--- src/rtl/key_event_arbiter.sv ---
// -----------------------------------------------------------------------------
// key_event_arbiter
//
// Debounces four raw active-high key inputs, turns each debounced press into a
// single event, and presents pending events one at a time to a consumer using
// a valid/ack handshake with round-robin selection between keys.
//
// Optional feature (macro KEY_REPEAT_EN): while a key stays debounced-pressed,
// extra auto-repeat events are raised REPEAT_DELAY cycles after the press and
// then every REPEAT_PERIOD cycles. Without the macro, each debounced press
// produces exactly one event and the repeat parameters are unused.
//
// Parameters
//   DURATION      debounce length in clk_i cycles (1..15)
//   REPEAT_DELAY  cycles from debounced press to first auto-repeat (1..256)
//   REPEAT_PERIOD cycles between later auto-repeats (1..REPEAT_DELAY)
//
// Ports
//   clk_i        in   1  clock (5 ms tick), all state on rising edge
//   rst_i        in   1  synchronous active-high reset
//   key_i        in   4  raw key levels, active-high
//   key_ack_i    in   1  consumer accepts the presented event
//   pressed_o    out  4  debounced key levels
//   key_valid_o  out  1  an event is presented on key_code_o
//   key_code_o   out  2  index of the key that produced the presented event
//   ovf_o        out  1  one-cycle pulse when an event is lost
// -----------------------------------------------------------------------------
module key_event_arbiter #(
    parameter int DURATION      = 10,
    parameter int REPEAT_DELAY  = 100,
    parameter int REPEAT_PERIOD = 20
) (
    input  logic       clk_i,
    input  logic       rst_i,
    input  logic [3:0] key_i,
    input  logic       key_ack_i,
    output logic [3:0] pressed_o,
    output logic       key_valid_o,
    output logic [1:0] key_code_o,
    output logic       ovf_o
);

    localparam logic [3:0] DUR    = 4'(DURATION);
    localparam logic [3:0] DUR_M1 = 4'(DURATION - 1);

    // Per-key event strobe (press or repeat) feeding the pending set.
    logic [3:0] evt;

    // -------------------------------------------------------------------------
    // Per-key debounce and (optionally) auto-repeat
    // -------------------------------------------------------------------------
    genvar gi;
    generate
        for (gi = 0; gi < 4; gi++) begin : g_key
            logic [3:0] cnt_q, cnt_d;
            logic       pressed_q, pressed_d;
            logic       press_evt;

            always_comb begin
                cnt_d = 4'd0;
                if (key_i[gi]) begin
                    cnt_d = (cnt_q == DUR) ? cnt_q : cnt_q + 4'd1;
                end
            end

            // pressed follows the counter's next value so it rises on the
            // same edge the counter reaches DURATION.
            assign pressed_d = (cnt_d == DUR);
            assign press_evt = key_i[gi] && (cnt_q == DUR_M1);

            always_ff @(posedge clk_i) begin
                if (rst_i) begin
                    cnt_q     <= 4'd0;
                    pressed_q <= 1'b0;
                end else begin
                    cnt_q     <= cnt_d;
                    pressed_q <= pressed_d;
                end
            end

            assign pressed_o[gi] = pressed_q;

`ifdef KEY_REPEAT_EN
            localparam logic [7:0] RD_M1  = 8'(REPEAT_DELAY - 1);
            localparam logic [7:0] RELOAD = 8'(REPEAT_DELAY - REPEAT_PERIOD);

            logic [7:0] rcnt_q, rcnt_d;
            logic       rep_evt;

            // rcnt counts edges since pressed rose. On reaching the delay it
            // is reloaded so the next hit is REPEAT_PERIOD edges later.
            // Gating with pressed_d suppresses a repeat on the release edge.
            always_comb begin
                rcnt_d  = 8'd0;
                rep_evt = 1'b0;
                if (pressed_q && pressed_d) begin
                    if (rcnt_q == RD_M1) begin
                        rep_evt = 1'b1;
                        rcnt_d  = RELOAD;
                    end else begin
                        rcnt_d = rcnt_q + 8'd1;
                    end
                end
            end

            always_ff @(posedge clk_i) begin
                if (rst_i) begin
                    rcnt_q <= 8'd0;
                end else begin
                    rcnt_q <= rcnt_d;
                end
            end

            assign evt[gi] = press_evt | rep_evt;
`else
            assign evt[gi] = press_evt;
`endif
        end
    endgenerate

`ifndef KEY_REPEAT_EN
    logic unused_repeat_cfg;
    assign unused_repeat_cfg = ^{32'(REPEAT_DELAY), 32'(REPEAT_PERIOD)};
`endif

    // -------------------------------------------------------------------------
    // Pending set, round-robin grant and valid/ack handshake
    // -------------------------------------------------------------------------
    logic [3:0] pend_q, pend_d;
    logic [1:0] ptr_q, ptr_d;
    logic       valid_q, valid_d;
    logic [1:0] code_q, code_d;
    logic       ovf_q, ovf_d;

    logic       found;
    logic [1:0] win;
    logic [1:0] idx;
    logic       grant;
    logic [3:0] grant_clr;

    // First pending key at or above ptr, ascending, wrapping modulo 4.
    always_comb begin
        found = 1'b0;
        win   = 2'd0;
        idx   = 2'd0;
        for (int i = 0; i < 4; i++) begin
            idx = ptr_q + 2'(i);
            if (!found && pend_q[idx]) begin
                found = 1'b1;
                win   = idx;
            end
        end
    end

    assign grant     = !valid_q && found;
    assign grant_clr = grant ? (4'b0001 << win) : 4'b0000;

    always_comb begin
        // A new event on the same edge as its grant re-sets pend (set wins),
        // and is not counted as lost.
        pend_d  = (pend_q & ~grant_clr) | evt;
        ovf_d   = |(evt & pend_q & ~grant_clr);
        valid_d = valid_q;
        code_d  = code_q;
        ptr_d   = ptr_q;
        if (grant) begin
            valid_d = 1'b1;
            code_d  = win;
            ptr_d   = win + 2'd1;
        end else if (valid_q && key_ack_i) begin
            valid_d = 1'b0;
        end
    end

    always_ff @(posedge clk_i) begin
        if (rst_i) begin
            pend_q  <= 4'd0;
            ptr_q   <= 2'd0;
            valid_q <= 1'b0;
            code_q  <= 2'd0;
            ovf_q   <= 1'b0;
        end else begin
            pend_q  <= pend_d;
            ptr_q   <= ptr_d;
            valid_q <= valid_d;
            code_q  <= code_d;
            ovf_q   <= ovf_d;
        end
    end

    assign key_valid_o = valid_q;
    assign key_code_o  = code_q;
    assign ovf_o       = ovf_q;

endmodule

--- config.mk ---
export PLATFORM = asap7
export DESIGN_NAME = key_event_arbiter
export DESIGN_NICKNAME = d
export VERILOG_FILES = /design/src/rtl/key_event_arbiter.sv
export SDC_FILE = /design/constraint.sdc
export NUM_CORES = 1
export LEC_CHECK = 0
export BUFFER_PORTS_ARGS = -buffer_cell BUFx4_ASAP7_75t_R
export CAP_MARGIN = 20
export CORE_MARGIN = 2
export CORE_UTILIZATION = 36
export CORNER = TC
export DETAILED_ROUTE_END_ITERATION = 7
export HOLD_SLACK_MARGIN = 2.0
export SLEW_MARGIN = 10
export SYNTH_ARGS = -nofsm -noshare
export SYNTH_HDL_FRONTEND = slang
export SYNTH_SLANG_ARGS = --single-unit
--- constraint.sdc ---
# times in ps, capacitances in fF
create_clock -name clk_i -period 435 [get_ports clk_i]
set_input_delay 21.75 -clock clk_i [delete_from_list [all_inputs] [get_ports clk_i]]
set_output_delay 21.75 -clock clk_i [all_outputs]
set_load 5 [all_outputs]
# --- Yosys cells after proc, flatten, opt, wreduce, memory -nomap -nowiden ---
# Cells that the tools add are included.
word_totals:
  reg_bits: 30
  wordCells: 85
  output_inout_bits: 8
classes:
  reduce_logical: 15
  bitwise_logic: 5
  n_eq_ne: 12
  add_sub_neg: 8
  order_cmp: 4
  shifts: 1
  muxes: 27
op_table:
  columns: ["op", "count"]
  rows:
  - ["$eq 4x4->1 const B", 12]
  - ["$mux 4", 9]
  - ["$add 4x1->4 const B", 4]
  - ["$and 4x4->4", 3]
  - ["$lt 2x3->1 const B", 4]
  - ["$mux 1", 10]
  - ["$logic_and 1x1->1", 9]
  - ["$bmux 1 s2", 4]
  - ["$mux 2", 4]
  - ["$add 2x1->2 const B", 2]
  - ["$add 2x2->2 const B", 2]
  - ["$logic_not 1->1", 4]
  - ["$not 4->4", 1]
  - ["$or 4x4->4", 1]
  - ["$reduce_or 4->1", 1]
  - ["$shl 1x2->4 const A", 1]
  - ["$reduce_bool 2->1", 1]

# --- Longest topological paths before layout ---
# Gate-level depths: netlist (run 1).
depth:
  word_depth: 17
  depth_mapped: 7
  depth_no_buf: 6

# --- Worst setup path after synthesis (run 1) ---
# No wires, ideal clock.
synth_timing:
  path_type: "register -> register"
  startpoint: "reg pend_q[0]"
  endpoint: "reg ovf_q (netlist: ovf_o)"
  arrival_ps: 257.0
  t_required_ps: 429.3
  setup_slack_ps: 172.3
  path_buffers: 0
  setup_ps: 5.7
  path_stages_with_launch: 7
  cell_sequence: "DFFHQNx1 NAND2x1 OA211x2 AOI221x1 OR4x1 OA211x2 OA21x2"
synth_via:
  elab_chain_cells: 17
  elab_cells_between_ends: 29
synth_rtl:
  columns: ["item", "line_no", "rtl"]
  rows:
  - ["from (decl)", "129", "logic [3:0] pend_q, pend_d;"]
  - ["from (signal assigned)", "183", "pend_q <= pend_d;"]
  - ["$bmux 1 s2", "148", "if (!found && pend_q[idx]) begin"]
  - ["$mux 1 (implied by the code)", "148", null]
  - ["$mux 1", "148", null]
  - ["$logic_not 1->1", "148", null]
  - ["$logic_and 1x1->1", "148", null]
  - ["$mux 1", "148", null]
  - ["$logic_not 1->1", "148", null]
  - ["$logic_and 1x1->1", "148", null]
  - ["$mux 1", "148", null]
  - ["$logic_not 1->1", "148", null]
  - ["$logic_and 1x1->1", "148", null]
  - ["$mux 2 or $mux 1 (tied branches)", "148", null]
  - ["$shl 1x2->4 or $logic_and 1x1->1 (tied branches)", "156, 155", null]
  - ["$mux 4", "156", "assign grant_clr = grant ? (4'b0001 << win) : 4'b0000;"]
  - ["$not 4->4", "162", "ovf_d = |(evt & pend_q & ~grant_clr);"]
  - ["$and 4x4->4 *", "162", null]
  - ["$reduce_or 4->1 *", "162", null]
  - ["to (signal assigned)", "187", "ovf_q <= ovf_d;"]
  - ["to (decl)", "133", "logic ovf_q, ovf_d;"]
# Mark *: on every way between the ends. The rest lies on a longest branch, timed or not. The select of a mux whose other input is x is not followed.
# A chain may end at the register's enable or synchronous reset.

# --- Final worst setup path (run 1) ---
layout_timing:
  startpoint: "reg ptr_q[1]"
  endpoint: "reg ovf_q (netlist: ovf_o)"
layout_via:
  elab_chain_cells: 17
  elab_cells_between_ends: 31
layout_rtl:
  columns: ["item", "line_no", "rtl"]
  rows:
  - ["from (decl)", "130", "logic [1:0] ptr_q, ptr_d;"]
  - ["from (signal assigned)", "184", "ptr_q <= ptr_d;"]
  - ["branches (longest 13 deep; another with $add 2x1->2)", null, null]
  - ["$mux 4 *", "156", null]
  - ["$not 4->4 *", "162", null]
  - ["$and 4x4->4 *", "162", null]
  - ["$reduce_or 4->1 *", "162", null]
# Mark *: on every way between the ends. The select of a mux whose other input is x is not followed.

==> results of run 1 <==
-- synthesized netlist by cell type --
| cell type | n | area share [%] |
|---|---|---|
| AND2x2 | 11 | 4.7 |
| NOR2x1 | 4 | 1.7 |
| AO22x1 | 1 | 0.65 |
| OAI22x1 | 1 | 0.72 |
| AOI22x1 | 1 | 0.72 |
| AOI211x1 | 1 | 0.86 |
| NAND2x1 | 9 | 3.9 |
| XNOR2x2 | 5 | 3.9 |
| INVx2 | 1 | 0.29 |
| OA211x2 | 5 | 2.9 |
| AOI221x1 | 1 | 1.0 |
| BUFx2 | 7 | 2.5 |
| INVx1 | 21 | 4.5 |
| AO21x1 | 5 | 2.2 |
| XOR2x2 | 4 | 3.2 |
| OR2x2 | 2 | 0.86 |
| OR4x1 | 6 | 3.0 |
| AOI21x1 | 4 | 2.3 |
| OR3x1 | 8 | 3.4 |
| OA21x2 | 3 | 1.5 |
| BUFx6f | 1 | 0.72 |
| AO31x2 | 1 | 1.1 |
| AND3x1 | 16 | 6.9 |
| OR5x1 | 1 | 0.57 |
| OAI21x1 | 5 | 2.9 |
| DFFHQNx1 | 30 | 43 |
-- path summary, 6_finish.rpt --
path	endpoint	startpoint	cells past startpoint
setup / recovery	ovf_o	ptr_q[1]	6
hold / removal	pend_q[3]	rst_i	3
setup reg to reg	ovf_o	ptr_q[1]	6
hold reg to reg	g_key[3].pressed_q	g_key[3].cnt_q[2]	1
-- worst max-delay path: cells and delay by family (launching register included) --
family / cells / cell delay, ps
AO/OA/AOI/OAI: 4 / 129
AND/OR/NAND/NOR: 2 / 69
flip-flops: 1 / 82
-- repair_timing --
item                                   CTS  global route
gates resized for setup                  0             0
hold buffers                             5             1
endpoints found under the hold margin    9             1
-- through the flow --
step                cell area, um^2  total power, uW  instances
finish                         23.9              147        228
global route                   23.9              151        228
floorplan                      20.3             92.2        154
detailed placement             22.7             94.4        214
global placement               22.7             94.3        214
CTS                            23.8              148        227
-- area by class of cell --
cell class	instances	area (um^2)
Clock buffer	8	0.758
Fill cell	267	30.4
Inverter	22	0.977
Multi-Input combinational cell	94	9.96
Sequential cell	30	8.75
Tap cell	54	1.57
Timing Repair Buffer	20	1.87
-- sequential cells by signal, summed over array words and instances (netlist names) --
name             flops
ovf_o                1
g_key.cnt_q         16
key_valid_o          1
ptr_q                2
g_key.pressed_q      4
key_code_o           2
pend_q               4
-- cells by family after synthesis --
group / synth area share (%)
XOR/XNOR: 7.10
AO/OA/AOI/OAI: 16.8
buffers and inverters: 8.03
flip-flops: 43.0
AND/OR/NAND/NOR: 25.1
-- power by group through the flow --
stage / clock, uW / sequential, uW / combinational [uW]
final: 55.0 / 84.0 / 7.81
after global routing: 58.7 / 84.1 / 8.14
after CTS: 55.9 / 84.0 / 7.66
after detailed placement: 0 / 87.5 / 6.92
after global placement: 0 / 87.5 / 6.82
after floorplan: 0 / 87.3 / 4.83
-- per-layer routing --
metal | up-vias | part of all wire (%)
M6 | 0 | 0
M2 | 668 | 40
M3 | 43 | 49
M5 | 0 | 3.4
M7 | - | 0
M1 | 548 | -
M4 | 13 | 6.5
==> metrics, run 1 <==
yosys warns=1; Die Width=11.5 um; GR Util M3=6.16%; register area share after synthesis=43.0%; crit start category=flop; GPL Wtd Cong=0.522; DRT antenna net count=0; Tot GR Track Use=3.11%; Final TNS setup=0 ps; CTS tree=built; worst skew pair latency=50 ps; wire length per cell=1.42 um; period utilisation layout=64.9%; Vias=1,272; pre-CTS setup slack=159 ps; crit path cell chain=NAND2x1 -> OA211x2 -> AOI221x1 -> OR4x1 -> OA211x2 -> OA21x2; Worst-path clk slew=28 ps; Die H=11.5 um; clock power share=37.4%; CP max FO=8; clock skew=4.02 ps; vias in the first global route=1,233; hpwl dp=250 um; first-pass GRT wire length=538 um; Seq pwr share=57.2%; IO Port Bufs=14; Via-to-Cell Ratio=5.58; final-report hold violation count=0; cts bufs inserted=5; top-level I/O count=15; commonest non-fill, non-tap cell in the layout=DFFHQNx1; max_cap viols=0; HP Class=in2reg; GR Overflow Total=0; fmax=3.54 GHz; sw frac=22.0%; std cell rows=27; Slew Limit Fails=0; post-route setup slack=153 ps; first-pass iteration count of the detailed router=2; M2 wire length=131 um; Syn Std Cell Area=20.3 um^2; Comb power frac=5.3%; worst slew pin tran=92.1 ps; fin util=44.0%; Max Root-Sink Buffers=2; Core ar.=54.3 um^2; Leakage Power=0.0225 uW; Detailed Route Iter0 Violations=11; cell mode on critical path=OA211x2; # nets final=180; max_slew headroom=71.2%; die area=133 um^2; Critical-path top delay cell=DFFHQNx1; CTS sink cnt=30; H-tree lvl count=2; DRC errors left=0; register bit total from synthesis=30; design internal power=114 uW; crit path kind=reg2reg; antenna cells=0; Net Sw Power=32.3 uW; M2 GRT Util=6.07%; count of cell types in the netlist=26; DRT Wirelength=324 um; Data arrival, critical path=330 ps; Avg Inst Size Synth=0.132 um^2; endpoint class of the critical path=flop; status=finished clean; M3 Wirelength=160 um; Syn Nets=161; Starting Density=37.4%; Setup Fix Bufs, Post-CTS=0; largest net degree at the start of global routing=14; M4 wire len=21 um; Root Buffer Master=BUFx2; Syn Inst Count=154; share of cells above drive strength 1=34.5%; RSZ-0062 raised after global routing=no; PwrDens=6150 nW/um^2; FF-to-FF setup slack=153 ps; slowest stage delay, CP=82 ps; Max IR drop VDD=1290 uV; GRT busiest layer=M3; M4 usage=1.69%; final setup fails=0; Worst Path Required=482 ps; worst hold margin=5.89 ps; most frequent cells in the layout=DFFHQNx1 (30), INVx1 (21), AND3x1 (16); Area Overhead vs Synth=17.4%; min Tclk post-route=282 ps
Note: power is estimated with default switching activity, not from simulation.
==> inputs of run 2 (changes only) <==
ABC_AREA = 1   (was default)
clock period = 250 ps   (was 435 ps; I/O delays follow)
==> run 2 against run 1 <==
Compared with the run above:
- combinational power rose to 54 times the previous value
- the run now ends with negative setup slack unresolved
- highest routed layer unchanged
- non-clock buffer count grew 40
- sequential power rose by 100%
- first-iteration DRC count grew to 3.5 times the previous value
- utilization is 3.5 points higher
- worst hold slack worse by 0.33 ps
- critical path depth rose by 5
- synthesized cell count rose by 44%
- sequential cell count stayed put
- maximum frequency decreased by 7.9%
- area after synthesis up 29%
==> metrics, run 2 <==
share of the synthesized area in the top cell type=33.4% (-9.6 points); crit start category=flop; Die H=12.5 um (+8.8%); HP Class=in2reg; die area=157 um^2 (+18%); largest net degree at the start of global routing=10 (-4); GPL Wtd Cong=0.541 (+3.6%); Data arrival, critical path=343 ps (+13 ps); register area share after synthesis=33.4% (-9.6 points); IO Port Bufs=14 (unchanged); Max IR drop VDD=4490 uV (+250%); Syn Nets=229 (+42%); post-route setup slack=-56.4 ps (-209 ps); fill count=388 (+45%); max_slew headroom=79.4% (+8.1 points); clock skew=3.30 ps (-0.712 ps); largest area contributor in the netlist=DFFHQNx1; most instantiated library cell after synthesis=INVx1; RSZ-0062 raised after global routing=yes; CTS tree=built; CTS sink cnt=30 (unchanged); final-report hold violation count=0 (unchanged); Syn Inst Count=222 (+44%); asr flop ratio synth=0% (unchanged); cts bufs inserted=5 (unchanged); Syn Std Cell Area=26.2 um^2 (+29%); Post-synth top flop=DFFHQNx1; CP max FO=8 (unchanged); M3 Wirelength=219 um (+37%); Worst Path Required=286 ps (-196 ps); vias in the first global route=1,858 (+51%); count of cell types in the netlist=29 (+12%); crit path cell chain=BUFx6f -> XNOR2x2 -> BUFx6f -> NOR2x2 -> OAI21x1 -> NOR2x1 -> NOR2x1 -> OAI21x1 -> AOI21x1 -> NOR2x1 -> AOI21x1; Root Buffer Master=BUFx2; DRT Wirelength=440 um (+36%); first-pass GRT wire length=786 um (+46%); min Tclk post-route=306 ps (+24.2 ps); yosys warns=1 (unchanged); cell mode on critical path=NOR2x1; top flop regs=g_key.cnt_q: 16 flops, g_key.pressed_q: 4 flops, pend_q: 4 flops; violated checks=negative setup slack; PwrDens=19,800 nW/um^2 (+220%); top-level I/O count=15 (unchanged); Area Overhead vs Synth=28.5%; Avg Inst Size Synth=0.118 um^2 (-11%); hpwl dp=350 um (+40%); period utilisation layout=123% (+58 points); Vias=1,848 (+45%); Slew Limit Fails=0 (unchanged); H-tree lvl count=2 (unchanged); # nets final=287 (+59%); max reg flops=16 (unchanged); commonest non-fill, non-tap cell in the layout=INVx1; Detailed Route Iter0 Violations=38 (+27); Critical-path top delay cell=DFFHQNx1; pre-CTS setup slack=-64.0 ps (-223 ps); worst path buffer plus inverter count=2 (+2); Worst-path clk slew=26 ps (-2 ps); worst slew pin tran=66.1 ps (-26.0 ps); Crit path max-delay family=compound AO/OA/AOI/OAI gates; fmax=3.26 GHz (-7.9%); Tot GR Track Use=3.82% (+0.71 points); Max Root-Sink Buffers=2 (unchanged); GR Overflow Total=0 (unchanged); M2 wire length=179 um (+37%); top post-synthesis cells by area=DFFHQNx1 (33%), NAND2x1 (8.7%), INVx1 (7.3%), AOI21x1 (7.1%), NOR2x1 (6.3%); std cell rows=31 (+15%); DRT antenna net count=0 (unchanged); wire length per cell=1.29 um (-9.2%); M4 wire len=21 um (unchanged); max_cap viols=0 (unchanged); worst skew pair latency=49 ps (about the same); status=complete, but fails checks; register bit total from synthesis=30 (unchanged); Core ar.=71.0 um^2 (+31%); DRC errors left=0 (unchanged); Die Width=12.5 um (+8.8%); top post-synthesis cells by count=INVx1 (44), DFFHQNx1 (30), NAND2x1 (26); Leakage Power=0.0322 uW (+43%); first-pass iteration count of the detailed router=2 (unchanged); slowest stage delay, CP=64 ps (-18 ps); Starting Density=36.9% (-0.52 points); antenna cells=0 (unchanged); most flop-heavy register=g_key.cnt_q; share of cells above drive strength 1=38.4% (+3.9 points); most frequent cells in the layout=INVx1 (43), DFFHQNx1 (30), BUFx3 (29); endpoint class of the critical path=flop; final setup fails=9 (+9); worst hold margin=5.56 ps (-0.334 ps); crit path kind=reg2reg; Via-to-Cell Ratio=5.42 (-2.9%)
[run 2: cell count changes after synthesis, moves of 3 or more]
cell,delta
OA211x2,-4
INVx1,+23
NAND2x1,+17
OA21x2,+5
NOR2x2,+3
AND4x1,+6
AOI21x1,+12
AO21x1,+4
OR3x1,-5
NOR2x1,+15
OR4x1,-6
AND2x2,-4
[run 2: tightest hold or removal path, delay by kind of cell]
| family | cells | cell delay (ps) |
|---|---|---|
| buffers and inverters | 2 | 41 |
| and+or+nand+nor | 1 | 17 |
[run 2: stage by stage]
| stage | TNS, ps | total power (uW) | std cells | util (%) | area (um^2) |
|---|---|---|---|---|---|
| 5_1_grt | -538 | 691 | 341 | 47.4 | 33.7 |
| 3_5_place_dp | -456 | 545 | 317 | 43.9 | 31.2 |
| 3_3_place_gp | -434 | 545 | 317 | 43.9 | 31.2 |
| 6_report | -437 | 665 | 341 | 47.4 | 33.7 |
| 2_1_floorplan | -233 | 461 | 222 | - | 26.3 |
| 4_1_cts | -409 | 652 | 336 | 46.8 | 33.2 |
[run 2: cell families (layout without fill, tap and decap cells)]
logic type	Yosys count	in the layout	share of synthesized area, %
xor+xnor	8	8	4.90
compound gates	45	45	19.8
simple gates	85	85	30.7
buf+inv	54	111	11.2
flops	30	30	33.4
[run 2: repair_timing]
| item | CTS | global route |
|---|---|---|
| gates cloned | 0 | 0 |
| pin swaps | 10 | 18 |
| hold endpoints to repair | 16 | 1 |
| setup buffers | 3 | 4 |
| endpoints found under the setup margin | 9 | 9 |
| gates resized for setup | 13 | 0 |
| hold buffers | 10 | 1 |
[run 2: final timing paths]
| check | start | end | slack (ps) | cells past startpoint |
|---|---|---|---|---|
| max | ptr_q[0] | ovf_o | -56 | 11 |
| min | key_i[3] | g_key[3].cnt_q[1] | 6 | 3 |
| max reg2reg | ptr_q[0] | ovf_o | -56 | 11 |
| min reg2reg | key_code_o[0] | key_code_o[0] | 58 | 1 |
[run 2: area by class of cell]
type	count	area [um^2]	area share, %
Inverter	45	2.04	6.06
Sequential cell	30	8.75	26.0
Tap cell	62	1.81	5.37
Timing Repair Buffer	60	5.64	16.8
Multi-Input combinational cell	138	14.9	44.4
Clock buffer	6	0.481	1.43
[run 2: routing by layer]
layer	up-vias	global-route usage (%)	share of wire, %
M1	811	-	-
M3	46	7.76	50
M5	0	1.59	4.5
M6	0	0	0
M4	19	1.22	4.8
M2	972	7.99	41
M7	-	0	0
[run 2: power breakdown]
group          switching [uW]  internal (uW)  total, uW  leakage [uW]
Combinational             230            195        424        0.0251
Sequential               8.34            160        169       0.00664
Clock                    44.6           27.8       72.4      0.000477
==> inputs of run 3 (changes only) <==
GPL_ROUTABILITY_DRIVEN = 0   (was default)
clock period = 248 ps   (was 250 ps; I/O delays follow)
==> run 3 against run 2 <==
Compared with the run above:
- worst hold slack better by 0.12 ps
- total power increased by 4.0%
- the flow still finishes with violations (negative setup slack)
- utilization increased by 0.70 points
- final cell count is 1.5% higher
- sequential cell count did not move
- critical path depth decreased by 1
- maximum frequency is 0.27% higher
- combinational power up 5.9%
- critical endpoint unchanged
==> metrics, run 3 (synthesis results as in run 2) <==
crit path kind=reg2reg; M4 wire len=21 um (unchanged); first-pass iteration count of the detailed router=4 (+2); pre-CTS setup slack=-65.8 ps (-1.79 ps); antenna cells=0 (unchanged); RSZ-0062 raised after global routing=yes; hold wc startpoint=key_i[2]; IO Port Bufs=14 (unchanged); fill count=385 (-0.77%); final-report hold violation count=0 (unchanged); largest net degree at the start of global routing=10 (unchanged); most flop-heavy register=g_key.cnt_q; GR Overflow Total=0 (unchanged); FF-to-FF setup slack=-58 ps (about the same); HP Class=in2reg; Vias=1,892 (+2.4%); clock skew=3.62 ps (+0.313 ps); Via-to-Cell Ratio=5.47 (+0.90%); worst slew pin tran=62.3 ps (-3.76 ps); Data arrival, critical path=342 ps (about the same); Die Width=12.5 um (unchanged); Max IR drop VDD=4420 uV (-1.6%); top-level I/O count=15 (unchanged); Worst Path Required=284 ps (-2 ps); worst skew pair latency=49 ps (about the same); DRT Wirelength=458 um (+4.1%); worst hold stages=3 (unchanged); cts bufs inserted=5 (unchanged); first-pass GRT wire length=784 um (-0.25%); endpoint class of the critical path=flop; hpwl dp=352 um (+0.80%); Tot GR Track Use=3.82% (+0.0047 points); max reg flops=16 (unchanged); most frequent cells in the layout=INVx1 (42), BUFx3 (33), DFFHQNx1 (30); DRC errors left=0 (unchanged); min Tclk post-route=306 ps (-0.815 ps); FF-to-FF path depth=10 (-1); crit start category=flop; Final Non-Filler Cells=346 (+1.5%); Root Buffer Master=BUFx2; Worst-path clk slew=27 ps (about the same); worst hold margin=5.68 ps (+0.124 ps); CTS tree=built; M3 Wirelength=236 um (+7.8%); std cell rows=31 (unchanged); CP max FO=8 (unchanged); PwrDens=20,300 nW/um^2 (+2.5%); Starting Density=36.9% (unchanged); placed cells=317 (unchanged); M2 wire length=178 um (-0.56%); period utilisation layout=123% (+0.66 points); commonest non-fill, non-tap cell in the layout=INVx1; top flop regs=g_key.cnt_q: 16 flops, g_key.pressed_q: 4 flops, pend_q: 4 flops; final setup fails=9 (unchanged); H-tree lvl count=2 (unchanged); max_cap viols=0 (unchanged); FF-to-FF End=ovf_o; Max Root-Sink Buffers=2 (unchanged); violated checks=negative setup slack; CTS sink cnt=30 (unchanged); Min-Delay Endpoint=g_key[2].cnt_q[1]; wire length per cell=1.32 um (+2.6%); vias in the first global route=1,890 (+1.7%); Area Overhead vs Synth=30.4%; status=complete, but fails checks; DRT antenna net count=0 (unchanged); Reg2Reg Launch Point=ptr_q[0]; Die H=12.5 um (unchanged); Leakage Power=0.0330 uW (+2.2%); # nets final=292 (+1.7%); die area=157 um^2 (unchanged); max_slew headroom=80.5% (+1.2 points); Core ar.=71.0 um^2 (unchanged); Detailed Route Iter0 Violations=14 (-63%); share of cells above drive strength 1=40.1% (+1.8 points); fmax=3.27 GHz (+0.27%); Slew Limit Fails=0 (unchanged); post-route setup slack=-57.6 ps (-1.18 ps)
-- run 3: cell types whose count changed in the layout (fill, tap and decap cells not counted), sizes merged --
cell  change
BUF       +5
-- run 3: how the worst max path moves through the flow --
stage          startpoint    end  slack [ps]  cells after the start
2_1_floorplan    ptr_q[0]  ovf_o         -42                     12
3_3_place_gp     ptr_q[0]  ovf_o         -64                     10
3_5_place_dp     ptr_q[0]  ovf_o         -66                     10
4_1_cts          ptr_q[0]  ovf_o         -58                     11
5_1_grt          ptr_q[0]  ovf_o         -69                     10
6_report         ptr_q[0]  ovf_o         -58                     10
-- run 3: final cells by class --
class / count / area [um^2] / share of cell area [%]
Clock buffer: 6 / 0.481 / 1.41
Inverter: 45 / 2.06 / 6.02
Multi-Input combinational cell: 138 / 15.0 / 43.9
Sequential cell: 30 / 8.75 / 25.6
Tap cell: 62 / 1.81 / 5.29
Timing Repair Buffer: 65 / 6.07 / 17.8
-- run 3: per-layer routing --
metal	GRT usage, %	share of wire, %
M2	7.81	39
M3	8.14	52
M4	1.09	4.6
M5	1.46	4.4
M6	0	0
M7	0	0
-- run 3: through the flow --
stage / setup TNS (ps) / area, um^2 / total power [uW] / utilization, %
floorplan: -251 / 26.3 / 465 / -
global placement: -452 / 31.2 / 550 / 43.9
detailed placement: -472 / 31.2 / 549 / 43.9
CTS: -416 / 33.4 / 660 / 47.1
global route: -539 / 34.2 / 718 / 48.1
finish: -444 / 34.2 / 692 / 48.1
-- run 3: worst max-delay path, stage by stage, from the launching register on --
cell	delay, ps
DFFHQNx1	65
BUFx6f	29
XOR2x2	42
AOI21x1	16
OAI21x1	24
NOR2x1	16
NOR2x1	20
OAI21x1	31
AOI21x1	21
NOR2x1	14
AOI21x1	13
-- run 3: where the power goes --
| part | internal [uW] | total (uW) | switching (uW) |
|---|---|---|---|
| logic | 206 | 449 | 243 |
| clock network | 28.0 | 73.0 | 45.0 |
| registers | 162 | 170 | 8.47 |
| total | 396 | 692 | 296 |
-- run 3: repair_timing --
action,in CTS,in global routing
resized for setup,10,4
cloned,0,0
endpoints found under the setup margin,10,10
pin swaps,19,17
hold endpoints to repair,16,3
hold buffers,10,2
setup buffers,7,4
